===== src/rtl/lineattr_writer_if.sv =====
// Sprite-row handshake and line-attribute buffer write port shared by the
// sprite fetcher (master) and lineattr_writer (slave).
interface lineattr_writer_if;
  logic       line_start;
  logic       spr_valid;
  logic       spr_ready;
  logic [7:0] spr_x;
  logic [7:0] spr_pattern;
  logic [1:0] spr_attr;
  logic       spr_zoom;
  logic       busy;
  logic [7:0] wr_idx;
  logic [1:0] wr_data;
  logic       wr_en;
  logic       collision;
  logic       coll_clr;

  modport master (
    output line_start, spr_valid, spr_x, spr_pattern, spr_attr, spr_zoom, coll_clr,
    input  spr_ready, busy, wr_idx, wr_data, wr_en, collision
  );

  modport slave (
    input  line_start, spr_valid, spr_x, spr_pattern, spr_attr, spr_zoom, coll_clr,
    output spr_ready, busy, wr_idx, wr_data, wr_en, collision
  );
endinterface


===== src/rtl/lineattr_writer.sv =====
// Line-attribute renderer: clears the 256x2 attribute buffer each line, then
// serialises sprite rows into per-pixel writes (first writer wins, sticky collision).
// Define LINEATTR_ZOOM_EN to enable double-width sprites via spr_zoom.
module lineattr_writer (
  input  logic               clk,
  input  logic               reset,
  lineattr_writer_if.slave   bus
);
  localparam logic [1:0] S_IDLE  = 2'd0;
  localparam logic [1:0] S_CLEAR = 2'd1;
  localparam logic [1:0] S_READY = 2'd2;
  localparam logic [1:0] S_DRAW  = 2'd3;

  logic [1:0]   r_state;
  logic [8:0]   r_cnt;
  logic [7:0]   r_x;
  logic [7:0]   r_pat;
  logic [1:0]   r_attr;
  logic         r_zoom;
  logic [255:0] r_occ;
  logic         r_wr_en;
  logic [7:0]   r_wr_idx;
  logic [1:0]   r_wr_data;
  logic         r_coll;

  logic         w_zoom_in;
  logic         w_take;
  logic         w_draw_done;
  logic [7:0]   w_x;
  logic [7:0]   w_pat;
  logic [1:0]   w_attr;
  logic         w_zoom;
  logic [3:0]   w_pix;
  logic [2:0]   w_sel;
  logic         w_bit;
  logic [8:0]   w_pos;
  logic         w_occ;
  logic         w_pix_act;
  logic         w_wr;
  logic         w_hit;

`ifdef LINEATTR_ZOOM_EN
  assign w_zoom_in = bus.spr_zoom;
`else
  logic w_unused_zoom;
  assign w_unused_zoom = bus.spr_zoom;
  assign w_zoom_in     = 1'b0;
`endif

  assign w_take      = (r_state == S_READY) && bus.spr_valid;
  assign w_draw_done = (r_cnt == (r_zoom ? 9'd16 : 9'd8));

  // Pixel 0 is rendered straight from the request so its write lands at T+1.
  always_comb begin
    if (w_take) begin
      w_x    = bus.spr_x;
      w_pat  = bus.spr_pattern;
      w_attr = bus.spr_attr;
      w_zoom = w_zoom_in;
      w_pix  = 4'd0;
    end else begin
      w_x    = r_x;
      w_pat  = r_pat;
      w_attr = r_attr;
      w_zoom = r_zoom;
      w_pix  = r_cnt[3:0];
    end
  end

  assign w_sel     = w_zoom ? w_pix[3:1] : w_pix[2:0];
  assign w_bit     = w_pat[3'd7 - w_sel];
  assign w_pos     = {1'b0, w_x} + {5'd0, w_pix};
  assign w_occ     = r_occ[w_pos[7:0]];
  assign w_pix_act = w_take || ((r_state == S_DRAW) && !w_draw_done);
  assign w_wr      = w_pix_act && w_bit && !w_pos[8] && !w_occ;
  assign w_hit     = w_pix_act && w_bit && !w_pos[8] && w_occ;

  always_ff @(posedge clk) begin
    if (reset) begin
      r_state   <= S_IDLE;
      r_cnt     <= 9'd0;
      r_wr_en   <= 1'b0;
      r_wr_idx  <= 8'd0;
      r_wr_data <= 2'd0;
      r_coll    <= 1'b0;
    end else begin
      r_wr_en <= 1'b0;
      if (w_hit && !bus.line_start) begin
        r_coll <= 1'b1;
      end else if (bus.coll_clr) begin
        r_coll <= 1'b0;
      end

      if (bus.line_start) begin
        r_state   <= S_CLEAR;
        r_cnt     <= 9'd1;
        r_wr_en   <= 1'b1;
        r_wr_idx  <= 8'd0;
        r_wr_data <= 2'd0;
      end else begin
        case (r_state)
          S_CLEAR: begin
            if (r_cnt[8]) begin
              r_state <= S_READY;
            end else begin
              r_wr_en   <= 1'b1;
              r_wr_idx  <= r_cnt[7:0];
              r_wr_data <= 2'd0;
              r_cnt     <= r_cnt + 9'd1;
            end
          end
          S_READY: begin
            if (bus.spr_valid) begin
              r_state <= S_DRAW;
              r_cnt   <= 9'd1;
            end
          end
          S_DRAW: begin
            if (w_draw_done) begin
              r_state <= S_READY;
            end else begin
              r_cnt <= r_cnt + 9'd1;
            end
          end
          default: r_state <= S_IDLE;
        endcase

        if (w_wr) begin
          r_wr_en   <= 1'b1;
          r_wr_idx  <= w_pos[7:0];
          r_wr_data <= w_attr;
        end
      end
    end
  end

  // Occupancy is only meaningful after a clear pass, which wipes it.
  always_ff @(posedge clk) begin
    if (bus.line_start) begin
      r_occ <= '0;
    end else if (w_wr) begin
      r_occ[w_pos[7:0]] <= 1'b1;
    end
  end

  always_ff @(posedge clk) begin
    if (w_take) begin
      r_x    <= bus.spr_x;
      r_pat  <= bus.spr_pattern;
      r_attr <= bus.spr_attr;
      r_zoom <= w_zoom_in;
    end
  end

  assign bus.spr_ready = (r_state == S_READY);
  assign bus.busy      = (r_state == S_CLEAR) || (r_state == S_DRAW);
  assign bus.wr_en     = r_wr_en;
  assign bus.wr_idx    = r_wr_idx;
  assign bus.wr_data   = r_wr_data;
  assign bus.collision = r_coll;
endmodule


===== src/flat_wrapper.sv =====
// flat-port wrapper written by rule: the top's interface ports become plain ports
module lineattr_writer_flat 
  (clk, reset, bus_line_start, bus_spr_valid, bus_spr_x, bus_spr_pattern, bus_spr_attr, bus_spr_zoom, bus_coll_clr, bus_spr_ready, bus_busy, bus_wr_idx, bus_wr_data, bus_wr_en, bus_collision);
  lineattr_writer_if bus_i ();
  input  logic clk;
  input  logic reset;
  input wire logic [$bits(bus_i.line_start)-1:0] bus_line_start;
  input wire logic [$bits(bus_i.spr_valid)-1:0] bus_spr_valid;
  input wire logic [$bits(bus_i.spr_x)-1:0] bus_spr_x;
  input wire logic [$bits(bus_i.spr_pattern)-1:0] bus_spr_pattern;
  input wire logic [$bits(bus_i.spr_attr)-1:0] bus_spr_attr;
  input wire logic [$bits(bus_i.spr_zoom)-1:0] bus_spr_zoom;
  input wire logic [$bits(bus_i.coll_clr)-1:0] bus_coll_clr;
  output wire logic [$bits(bus_i.spr_ready)-1:0] bus_spr_ready;
  output wire logic [$bits(bus_i.busy)-1:0] bus_busy;
  output wire logic [$bits(bus_i.wr_idx)-1:0] bus_wr_idx;
  output wire logic [$bits(bus_i.wr_data)-1:0] bus_wr_data;
  output wire logic [$bits(bus_i.wr_en)-1:0] bus_wr_en;
  output wire logic [$bits(bus_i.collision)-1:0] bus_collision;
  assign bus_i.line_start = bus_line_start;
  assign bus_i.spr_valid = bus_spr_valid;
  assign bus_i.spr_x = bus_spr_x;
  assign bus_i.spr_pattern = bus_spr_pattern;
  assign bus_i.spr_attr = bus_spr_attr;
  assign bus_i.spr_zoom = bus_spr_zoom;
  assign bus_i.coll_clr = bus_coll_clr;
  assign bus_spr_ready = bus_i.spr_ready;
  assign bus_busy = bus_i.busy;
  assign bus_wr_idx = bus_i.wr_idx;
  assign bus_wr_data = bus_i.wr_data;
  assign bus_wr_en = bus_i.wr_en;
  assign bus_collision = bus_i.collision;
  lineattr_writer u_core (.clk(clk), .reset(reset), .bus(bus_i));
endmodule

===== config.mk =====
export PLATFORM = ihp-sg13g2
export DESIGN_NAME = lineattr_writer_flat
export DESIGN_NICKNAME = d
export VERILOG_FILES = /design/src/rtl/lineattr_writer_if.sv /design/src/rtl/lineattr_writer.sv /design/src/flat_wrapper.sv
export SDC_FILE = /design/constraint.sdc
export NUM_CORES = 1
export LEC_CHECK = 0
export BUFFER_PORTS_ARGS = -buffer_cell sg13g2_buf_4
export CELL_PAD_IN_SITES_DETAIL_PLACEMENT = 0
export CELL_PAD_IN_SITES_GLOBAL_PLACEMENT = 1
export CORE_MARGIN = 22
export CORE_UTILIZATION = 40
export DETAILED_ROUTE_END_ITERATION = 16
export GPL_TIMING_DRIVEN = 0
export PLACE_DENSITY_LB_ADDON = 0.1
export SLEW_MARGIN = 25
export SYNTH_ARGS = -nofsm -noshare
export SYNTH_HDL_FRONTEND = slang
export SYNTH_SLANG_ARGS = --single-unit

===== constraint.sdc =====
create_clock -name clk -period 3.9 [get_ports clk]
set_input_delay 1.17 -clock clk [delete_from_list [all_inputs] [get_ports clk]]
set_output_delay 1.17 -clock clk [all_outputs]
set_load 0.01 [all_outputs]

Word level (Yosys, flattened, before mapping)
Cells that the tools add are included.

storage, ports and cells
  bits in registers = 298
  bits of input ports = 24
  output and inout bits = 14

cells by class
  mux-type cells = 35
  eq/ne operators = 15
  add/sub/neg operators = 3
  $lt $le $gt $ge = 3
  reduce and logical (&&, ||, !) cells = 25
  bitwise operators = 1

operators by type and width
  cell                 count
  $or 256x256->256     1
  $mux 8               5
  $mux 9               3
  $pmux 9 s3           1
  $mux 2               7
  $mux 1               12
  $add 8x4->9          1
  $add 9x1->9 const B  1
  $eq 9x9->1           1
  $lt 8x9->1 const B   1
  $ne 3x3->1 const B   3
  $reduce_and 3->1     3
  $bmux 1 s8           1
  $demux 1 s8          1
  $ge 8x1->1 const B   1
  $logic_and 1x1->1    8
  $ne 2x2->1 const B   4
  $reduce_and 4->1     2
  $ne 3x2->1 const B   2
  $pmux 2 s3           1
  $mux 5               1
  $eq 2x2->1 const B   2
  $logic_not 1->1      4
  $lt 3x4->1 const B   1
  12 further kinds     15

Depth between registers and ports, before layout
Gate-level depths: netlist (run 1).

  depth in word-level cells = 12
  mapped depth = 19
  depth with buffers taken out = 11

Worst setup path after synthesis (run 1)
No wires, ideal clock.

  path type = input to register
  start point = input bus_spr_valid
  end point = register u_core.r_occ[105]
  arrival = 3.160 ns
  buffers on the path = 6
  cell stages on the path = 17
  setup time = 0.126 ns
  data required time = 3.774 ns
  slack = 0.614 ns
  cell sequence = nand3b_1 > buf_4 > mux2_1 > buf_4 > buf_8 > buf_4 > mux2_1 > a22oi_1 > a21oi_1 > or4_1 > nand2_1 > nand3_1 > or4_1 > buf_2 > buf_1 > or4_1 > a21oi_1

between the ends
  word-level cells in the longest chain between the ends = 9
  elaborated cells between the ends (all ways) = 24
  classes of those cells = add/sub: 2; order compare: 2; mux: 11; bitwise: 1; reduce/logical: 8

ends and longest elaborated chain
  what                                                                 RTL line                text
  from (decl)                                                          flat_wrapper.sv:8       input wire logic [$bits(bus_i.spr_valid)-1:0] bus_spr_valid;
  $logic_and 1x1->1 (*)                                                lineattr_writer.sv:50   assign w_take = (r_state == S_READY) && bus.spr_valid;
  parallel branches: the longest is 8 deep, another holds $add 8x4->9  n/a
  to (signal assigned)                                                 lineattr_writer.sv:140  r_occ <= '0;
  to (signal, indexed assignment)                                      lineattr_writer.sv:142  r_occ[w_pos[7:0]] <= 1'b1;
  to (decl)                                                            lineattr_writer.sv:20   logic [255:0] r_occ;

Every way passes the cells marked *. The select of a mux whose other input is x is not followed.
A chain may end at the register's enable or synchronous reset.

Final worst setup path (run 1)
  start point = input bus_spr_valid
  end point = register u_core.r_occ[166]

The elaborated chain is that of the path after synthesis.

==> impl_metrics.tcl, run 1 <==
set metrics [dict create \
    drive_above_1_share 0.1209 \
    tap_cells 0 \
    finalSetupTns_ps 0 \
    swShare 0.1770 \
    maxCapViolCount 0 \
    syn_to_final_growth_pct 24.71 \
    dp_cells 2308 \
    grt_max_degree 9 \
    min_period_ps 3792 \
    top_layer "Metal5" \
    metal3_length_um 38930 \
    dieArea_um2 98570 \
    io_buffers 35 \
    routed_wl_um 82800 \
    critPathKind "in2reg" \
    yosys_warnings 1 \
    cp_max_fo 8 \
    core_um2 72400 \
    row_count 71 \
    clock_path_buffers 3 \
    fin_crit_sh 0.9723 \
    drv_fanout 0 \
    grt_antenna_before_repair 0 \
    tightestPinTransition_ps 852.2 \
    worstPathRequired_ps 4090 \
    nFillCells 4250 \
    grt_overflow 0 \
    grt_pass1_vias 14950 \
    syn_inst 1835 \
    gp_congestion 0.4861 \
    hold_path.class "reg2reg" \
    powerDensity_nw_per_um2 201.5 \
    synth_area_um2 29150 \
    critPathArrivalTime_ps 3990 \
    p_clk_frac 0.362 \
    fmax_mhz 263.7 \
    outcome "completed" \
    fin_worst_skew_ps 9.474 \
    die_w_um 314.0 \
    slew_viol_final 0 \
    grt_pass1_wl_um 118500 \
    io_pins 38 \
    antenna_cells 0 \
    p_leak_nw 2439 \
    dp_hpwl_um 63440 \
    p_sw_w 0.001296 \
    setup_viol 0 \
    drc 0 \
    vias 15000 \
    placed_area_um2 32840 \
    wl_metal2_um 39520 \
    report.final.hold_viol_count 0 \
    h-tree-depth 3 \
    cts_root_buffer "buf_8" \
    clk_latency_ps 330 \
    ys_ff_latch 298 \
    relSlewSlack 0.6601 \
    die_h_um 314.0 \
    critPathCaptureType "register" \
    synth-main-ff-cell "dfrbpq_1" \
    vias_per_cell 6.296 \
    rsz0062_at_grt "yes" \
    intPower_w 0.006027 \
    avgSynthCellArea_um2 15.89 \
    ir_worst_vdd_mv 4.042 \
    p_comb_frac 0.071 \
    seq_power_share 0.567 \
    drt-initial-drc-count 981 \
    ant_nets 0 \
    synth-seq-area-share 0.5008 \
    synthDistinctLibCells 37 \
    path_clk_slew_ps 30 \
    layout.nets 2406 \
    synth_top_area_frac 0.5008 \
    grt_usage 0.1089 \
    yosysTopAreaCell "dfrbpq_1" \
    multiInputGateArea_um2 11940 \
    cts_sinks 298 \
    dr.pass1.iters 5 \
    layoutNonFillerInstCount 2383 \
    cts_tree "built" \
    stdcell_area_um2 36360 \
    start_kind "input port" \
    post_drt_wl_per_cell_um 34.75 \
    synth.area.top_cells "dfrbpq_1 (50%), nand2_1 (7.6%), a21oi_1 (6.2%), o21ai_1 (5.2%), mux2_1 (4.7%)" \
    regArea_um2 14600 \
    cts_buffers 47 \
    wl_metal4_um 4198 \
    start_util 0.4027 \
]
## worst paths after layout
kind,slack (ps),startpoint,endpoint,depth (start not counted)
worst max-delay path,110,bus_spr_valid,u_core.r_occ[166]$_SDFFE_PP0P_,22
worst min-delay path,280,u_core.r_occ[147]$_SDFFE_PP0P_,u_core.r_occ[147]$_SDFFE_PP0P_,2
worst max register to register,390,u_core.r_cnt[1]$_SDFFE_PP0P_,u_core.r_occ[166]$_SDFFE_PP0P_,21
worst min register to register,280,u_core.r_occ[147]$_SDFFE_PP0P_,u_core.r_occ[147]$_SDFFE_PP0P_,2
## flip-flops by register name, summed over array words and instances (netlist names)
| signal | cells |
|---|---|
| u_core.r_occ | 256 |
| u_core.bus.wr_en | 1 |
| u_core.bus.wr_idx | 8 |
| u_core.r_state | 2 |
| u_core.r_pat | 8 |
| u_core.r_attr | 2 |
| u_core.bus.wr_data | 2 |
| u_core.bus.collision | 1 |
| u_core.r_x | 8 |
| u_core.r_zoom | 1 |
| u_core.r_cnt | 9 |
## power groups by stage
stage          clock (W)  combinational (W)  sequential [W]
2_1_floorplan          0           0.000234         0.00419
3_3_place_gp           0           0.000398         0.00419
3_5_place_dp           0           0.000441         0.00419
4_1_cts          0.00266           0.000472         0.00415
5_1_grt          0.00277           0.000557         0.00415
6_report         0.00265           0.000521         0.00415
## placed cells by master (no fill, tap or decap), drive strengths merged, types with 3 or more instances in the layout
cell type | synthesis | final
nor2b | 18 | 18
a21oi | 199 | 199
or3 | 5 | 5
nand3b | 5 | 5
nor2 | 71 | 71
xor2 | 3 | 3
dfrbpq | 298 | 298
or4 | 47 | 47
and2 | 23 | 23
or2 | 12 | 12
xnor2 | 6 | 6
nor4 | 10 | 10
mux2 | 75 | 75
nand4 | 101 | 101
o21ai | 166 | 166
a221oi | 15 | 15
buf | 182 | 433
tiehi | 1 | 298
inv | 148 | 148
a21o | 7 | 7
nor3 | 23 | 23
nand2b | 8 | 8
a22oi | 83 | 83
nand3 | 15 | 15
nand2 | 307 | 307
and3 | 4 | 4
## synth_stat cells, drive strengths merged (18+ instances only)
cell and count:
mux2 75, or4 47, inv 148, nor3 23, nand4 101, buf 182
dfrbpq 298, o21ai 166, nor2 71, and2 23, nor2b 18, nand2 307
a22oi 83, a21oi 199
## per-layer routing
| layer | global-route usage | vias to the layer above |
|---|---|---|
| Metal1 | - | 7387 |
| Metal2 | 0.2525 | 7098 |
| Metal3 | 0.1848 | 502 |
| Metal4 | 0.005299 | 17 |
| Metal5 | 0 | - |
## cell type report
class | count | area share
Multi-Input combinational cell | 1206 | 0.3285
Buffer | 182 | 0.05834
Clock buffer | 50 | 0.05699
Timing Repair Buffer | 201 | 0.07292
Inverter | 148 | 0.02221
Tie cell | 298 | 0.05949
Sequential cell | 298 | 0.4016
## worst max-delay path, cell delays in order
cell,delay [ps]
buf_4,80
nand3b_1,100
buf_4,110
buf_1,80
mux2_1,190
a22oi_1,120
buf_2,170
buf_2,160
buf_4,200
a22oi_1,100
or4_1,300
nand2_2,60
nand3_1,80
buf_4,100
nor4_2,150
buf_2,120
buf_4,90
buf_2,100
buf_4,100
buf_4,110
nand4_1,170
a21oi_1,120
## cell families (layout without fill, tap and decap cells)
kind of cell              after synthesis  after routing  synth area share
AOI/OAI and AO/OA                     470            470            0.1552
xor gates and xnor gates                9              9          0.004482
buffers and inverters                 330            581           0.09231
DFF                                   298            298            0.5008
muxes                                  77             77           0.04930
other                                   1            298         0.0002490
and+or+nand+nor                       650            650            0.1976
## metrics by stage
| stage | hold WS, ps | utilization | total power, W | setup slack, ps |
|---|---|---|---|---|
| 2_1_floorplan | 262.3 | - | 0.004422 | 614.1 |
| 3_3_place_gp | 271.1 | 0.4395 | 0.004587 | -349.6 |
| 3_5_place_dp | 275.8 | 0.4536 | 0.004630 | -1722 |
| 4_1_cts | 283.0 | 0.4908 | 0.007287 | 1.262 |
| 5_1_grt | 292.0 | 0.5022 | 0.007483 | -37.45 |
| 6_report | 278.4 | 0.5022 | 0.007326 | 108.1 |
## timing repair
item | CTS | global route
endpoints found under the setup margin | 268 | 236
gates resized for setup | 129 | 82
hold buffers | 0 | 0
setup buffers | 13 | 12
pin swaps | 29 | 58
(Power assumes the default switching activity.)
==> inputs of run 2 (changes only) <==
- SLEW_MARGIN: 25 -> 10
- clock period: 3.9 -> 3.1 ns (I/O delays scaled with it)
==> run 2 against run 1 <==
The run now ends with setup timing unresolved; utilization increased by 4.2 points; clock power up 26%; wire length is 2.2% higher; highest routed layer unchanged.
==> impl_metrics.tcl, run 2 (synthesis gave the netlist of run 1 again) <==
set metrics [dict create \
    core_um2 72400 \
    ir_worst_vdd_mv 5.932 \
    violations "setup timing" \
    rsz0062_at_grt "yes" \
    drv_fanout 0 \
    tap_cells 0 \
    tightestPinTransition_ps 895.0 \
    metal3_usage 0.1866 \
    drive_above_1_share 0.1474 \
    routed_wl_um 84600 \
    syn_to_final_growth_pct 35.12 \
    dp_cells 2308 \
    final_common_cell "nand2_1" \
    cts_tree "built" \
    layout.nets 2452 \
    dieArea_um2 98570 \
    io_pins 38 \
    cp_max_fo 8 \
    grt_busiest_layer "Metal2" \
    layout_setup_ws_ps -387.5 \
    vias 15150 \
    report.final.hold_viol_count 0 \
    drc 0 \
    cts_hold_buf 0 \
    grt_pass1_vias 15280 \
    grt_usage 0.1114 \
    largest_reg_flops 256 \
    worstPathRequired_ps 3290 \
    grt_pass1_wl_um 121400 \
    powerDensity_nw_per_um2 236.0 \
    fin_crit_sh 1.125 \
    reg_top3 "u_core.r_occ (256), u_core.r_cnt (9)" \
    path_clk_slew_ps 30 \
    dp_hpwl_um 63440 \
    drt-initial-drc-count 971 \
    grt_overflow 0 \
    min_from "u_core.r_occ[147]$_SDFFE_PP0P_" \
    dr.pass1.iters 5 \
    critPathKind "in2reg" \
    layout_common_cells "nand2_1 (305), dfrbpq_1 (298), tiehi (298), a21oi_1 (176), buf_1 (167)" \
    stdcell_area_um2 39390 \
    fin_worst_skew_ps 11.38 \
    use_metal2 0.2561 \
    critPathArrivalTime_ps 3680 \
    ant_nets 0 \
    start_util 0.4027 \
    slew_viol_final 0 \
    grt_max_degree 9 \
    cts_buffers 47 \
    die_h_um 314.0 \
    fmax_mhz 286.7 \
    start_kind "input port" \
    r2r-start "u_core.r_cnt[1]$_SDFFE_PP0P_" \
    placed_area_um2 32840 \
    metal4_usage 0.01099 \
    p_leak_nw 2349 \
    vias_per_cell 6.236 \
    top_register "u_core.r_occ" \
    gp_congestion 0.4861 \
    grt_antenna_before_repair 0 \
    post_drt_wl_per_cell_um 34.83 \
    maxCapViolCount 0 \
    row_count 71 \
    critPathCaptureType "register" \
    antenna_cells 0 \
    hold_path.class "reg2reg" \
    layoutNonFillerInstCount 2429 \
    crit_path_start "bus_spr_valid" \
    h-tree-depth 3 \
    clk_latency_ps 330 \
    cts_root_buffer "buf_8" \
    min_period_ps 3487 \
    io_buffers 35 \
    finalSetupTns_ps -77110 \
    die_w_um 314.0 \
    outcome "finished, violations left" \
    clock_path_buffers 3 \
    setup_viol 268 \
    relSlewSlack 0.6431 \
    cts_sinks 298 \
]
==> run 2: metrics by stage <==
stage	setup slack (ps)	utilization	hold slack, ps	power [W]
3_5_place_dp	-2282	0.4536	275.8	0.005825
4_1_cts	-318.9	0.5334	282.5	0.009265
2_1_floorplan	54.09	-	262.3	0.005563
5_1_grt	-486.9	0.5441	292.0	0.009490
6_report	-387.5	0.5441	278.8	0.009295
3_3_place_gp	-909.6	0.4395	271.1	0.005771
==> run 2: worst paths after layout <==
kind                                    end  slack (ps)  depth (start not counted)
max           u_core.r_occ[40]$_SDFFE_PP0P_        -390                         23
min          u_core.r_occ[147]$_SDFFE_PP0P_         280                          2
max reg2reg   u_core.r_occ[62]$_SDFFE_PP0P_        -240                         25
min reg2reg  u_core.r_occ[147]$_SDFFE_PP0P_         280                          2
==> run 2: final cells by class <==
type | instances | area [um^2]
Multi-Input combinational cell | 1206 | 12050
Sequential cell | 298 | 14600
Inverter | 148 | 809.2
Timing Repair Buffer | 251 | 4756
Fill cell | 3981 | 33010
Clock buffer | 50 | 2072
Buffer | 178 | 2938
Tie cell | 298 | 2163
==> run 2: worst max-delay path, stage by stage <==
cell      delay [ps]
buf_16            50
nand3b_1          90
buf_4            110
buf_8             80
mux2_1           150
buf_8            100
buf_2             90
buf_4            120
buf_16            90
mux2_1           170
a22oi_1          110
a21oi_2           90
or4_1            290
a22oi_1          130
a21oi_2          100
buf_1             90
or4_1            250
buf_8            120
buf_16            80
buf_16            70
buf_16            70
or4_1            210
a21oi_1           90
==> run 2: what timing repair did <==
action,in CTS,in global routing
pin swaps,302,63
endpoints found under the setup margin,269,268
setup buffers,59,22
gates resized for setup,364,76
==> run 2: report_power, final <==
group	switching [W]	internal [W]
logic	0.000433	0.000295
registers	0.00000483	0.00522
clock network	0.00121	0.00213
==> run 2: layer usage <==
metal	wire length, um	up-vias
Metal4	5416	10
Metal5	63	-
Metal2	39740	7095
Metal1	-	7477
Metal3	39370	565
==> inputs of run 3 (changes only) <==
- CELL_PAD_IN_SITES_DETAIL_PLACEMENT: 0 -> not set
- CELL_PAD_IN_SITES_GLOBAL_PLACEMENT: 1 -> not set
- PLACE_DENSITY_LB_ADDON: 0.1 -> not set
==> run 3 against run 2 <==
The flow still finishes with violations (setup timing); die area stayed put; critical path type unchanged; clock power barely moved; register-to-register slack improved by 50 ps; critical path depth is 1 higher; setup slack improved by 69 ps; highest routed layer unchanged; clock skew is 5.6 ps higher.
==> impl_metrics.tcl, run 3 (synthesis gave the netlist of run 1 again) <==
set metrics [dict create \
    slowest_stage "or4_1" \
    tightestPinTransition_ps 808.7 \
    swShare 0.1747 \
    cts_root_buffer "buf_8" \
    antenna_cells 0 \
    layout.nets 2458 \
    post-place-ws_ps -2110 \
    grt_usage 0.1052 \
    ant_nets 0 \
    p_leak_nw 2359 \
    dieArea_um2 98570 \
    tap_cells 0 \
    grt_pass1_vias 15350 \
    cts_hold_buf 0 \
    setup_viol 267 \
    rsz0062_at_grt "yes" \
    post_drt_wl_per_cell_um 33.58 \
    powerDensity_nw_per_um2 233.0 \
    drv_fanout 0 \
    fin_crit_sh 1.103 \
    path_clk_slew_ps 30 \
    drive_above_1_share 0.1573 \
    seq_power_share 0.562 \
    final_common_cell "nand2_1" \
    p_clk_frac 0.357 \
    clk_latency_ps 320 \
    intPower_w 0.007670 \
    final_core_util 0.5513 \
    largest_reg_flops 256 \
    grt_overflow 0 \
    vias_per_cell 6.402 \
    violations "setup timing" \
    relSlewSlack 0.6775 \
    critPathKind "in2reg" \
    crit_path_frequent_cell "buf_16" \
    row_count 71 \
    cts_sinks 298 \
    ir_worst_vdd_mv 9.427 \
    start_util 0.4027 \
    cp.buffers_inverters 13 \
    top_register "u_core.r_occ" \
    slowest_delay_ps 290 \
    timing.hold.ws_ps 282.4 \
    h-tree-depth 3 \
    report.final.hold_viol_count 0 \
    critPathCaptureType "register" \
    power_w 0.009297 \
    routed_wl_um 81760 \
    fmax_mhz 292.5 \
    slew_viol_final 0 \
    min_period_ps 3418 \
    grt_max_degree 9 \
    cp_max_fo 8 \
    outcome "finished, violations left" \
    dp_hpwl_um 59400 \
    grt_pass1_wl_um 118000 \
    layout_common_cells "nand2_1 (300), dfrbpq_1 (298), tiehi (298), buf_1 (171), o21ai_1 (166)" \
    core_um2 72400 \
    cts_tree "built" \
    gp_congestion 0.4831 \
    grt_antenna_before_repair 0 \
    layout_setup_ws_ps -318.5 \
    placed_area_um2 32840 \
    io_pins 38 \
    critPathArrivalTime_ps 3580 \
    maxCapViolCount 0 \
    syn_to_final_growth_pct 36.90 \
    reg_top3 "u_core.r_occ (256), u_core.r_cnt (9)" \
    vias 15590 \
    path_cells "buf_16 > nand3b_1 > buf_4 > buf_8 > or2_1 > a221oi_1 > buf_4 > buf_16 > buf_16 > buf_16 > buf_4 > a22oi_1 > a21oi_1 > or4_1 > a22oi_1 > a21oi_2 > nor4_2 > buf_2 > nand4_1 > buf_4 > buf_16 > buf_16 > buf_16 > o21ai_1" \
    dr.pass1.iters 5 \
    io_buffers 35 \
    die_w_um 314.0 \
    cts_buffers 47 \
    fin_worst_skew_ps 16.94 \
    hold_path.class "reg2reg" \
    p_comb_frac 0.081 \
    start_kind "input port" \
    clock_path_buffers 3 \
    p_sw_w 0.001624 \
    die_h_um 314.0 \
    stdcell_area_um2 39910 \
    drt-initial-drc-count 1168 \
    worstPathRequired_ps 3270 \
    drc 0 \
    critical_path.top_delay_family "buffers and inverters" \
]
[run 3: what timing repair did]
item | 4_1_cts | 5_1_grt
setup buffers | 72 | 31
endpoints found under the hold margin | 0 | 0
setup endpoints to repair | 268 | 268
pin swaps | 279 | 123
gates resized for setup | 393 | 112
cloned | 0 | 0
[run 3: tightest hold or removal path, cell delays in order, from the launching register on]
cell and delay [ps]:
dfrbpq_1 170, nand2_1 40, o21ai_1 40
[run 3: path summary, 6_finish.rpt]
path,from,end,slack (ps),cells after the start
worst max register to register,u_core.r_cnt[1]$_SDFFE_PP0P_,u_core.r_occ[61]$_SDFFE_PP0P_,-190,23
worst max-delay path,bus_spr_valid,u_core.r_occ[61]$_SDFFE_PP0P_,-320,24
worst min register to register,u_core.r_occ[209]$_SDFFE_PP0P_,u_core.r_occ[209]$_SDFFE_PP0P_,280,2
worst min-delay path,u_core.r_occ[209]$_SDFFE_PP0P_,u_core.r_occ[209]$_SDFFE_PP0P_,280,2
[run 3: power groups by stage]
stage,clock (W),combinational [W],sequential [W]
global placement,0,0.000480,0.00527
floorplan,0,0.000294,0.00527
finish,0.00332,0.000753,0.00523
detailed placement,0,0.000530,0.00527
CTS,0.00331,0.000683,0.00523
global route,0.00344,0.000789,0.00522
[run 3: layer usage]
metal | GRT usage | vias up | wire, um
Metal1 | - | 7491 | -
Metal2 | 0.2472 | 7335 | 38460
Metal3 | 0.1707 | 747 | 36690
Metal4 | 0.01181 | 15 | 6492
Metal5 | 0 | - | 115
[run 3: per-stage QoR]
| step | std cells | TNS, ps |
|---|---|---|
| finish | 2435 | -57830 |
| CTS | 2423 | -46610 |
| floorplan | 2132 | 0 |
| detailed placement | 2308 | -459150 |
| global route | 2435 | -83970 |
| global placement | 2167 | -186510 |
[run 3: area by class of cell]
type,count,area (um^2)
buffer,173,3005
clock buffer,50,2072
fill,3774,32490
inverter,148,809.2
multi-input combinational,1206,12170
sequential,298,14600
tie,298,2163
timing repair buffer,262,5095
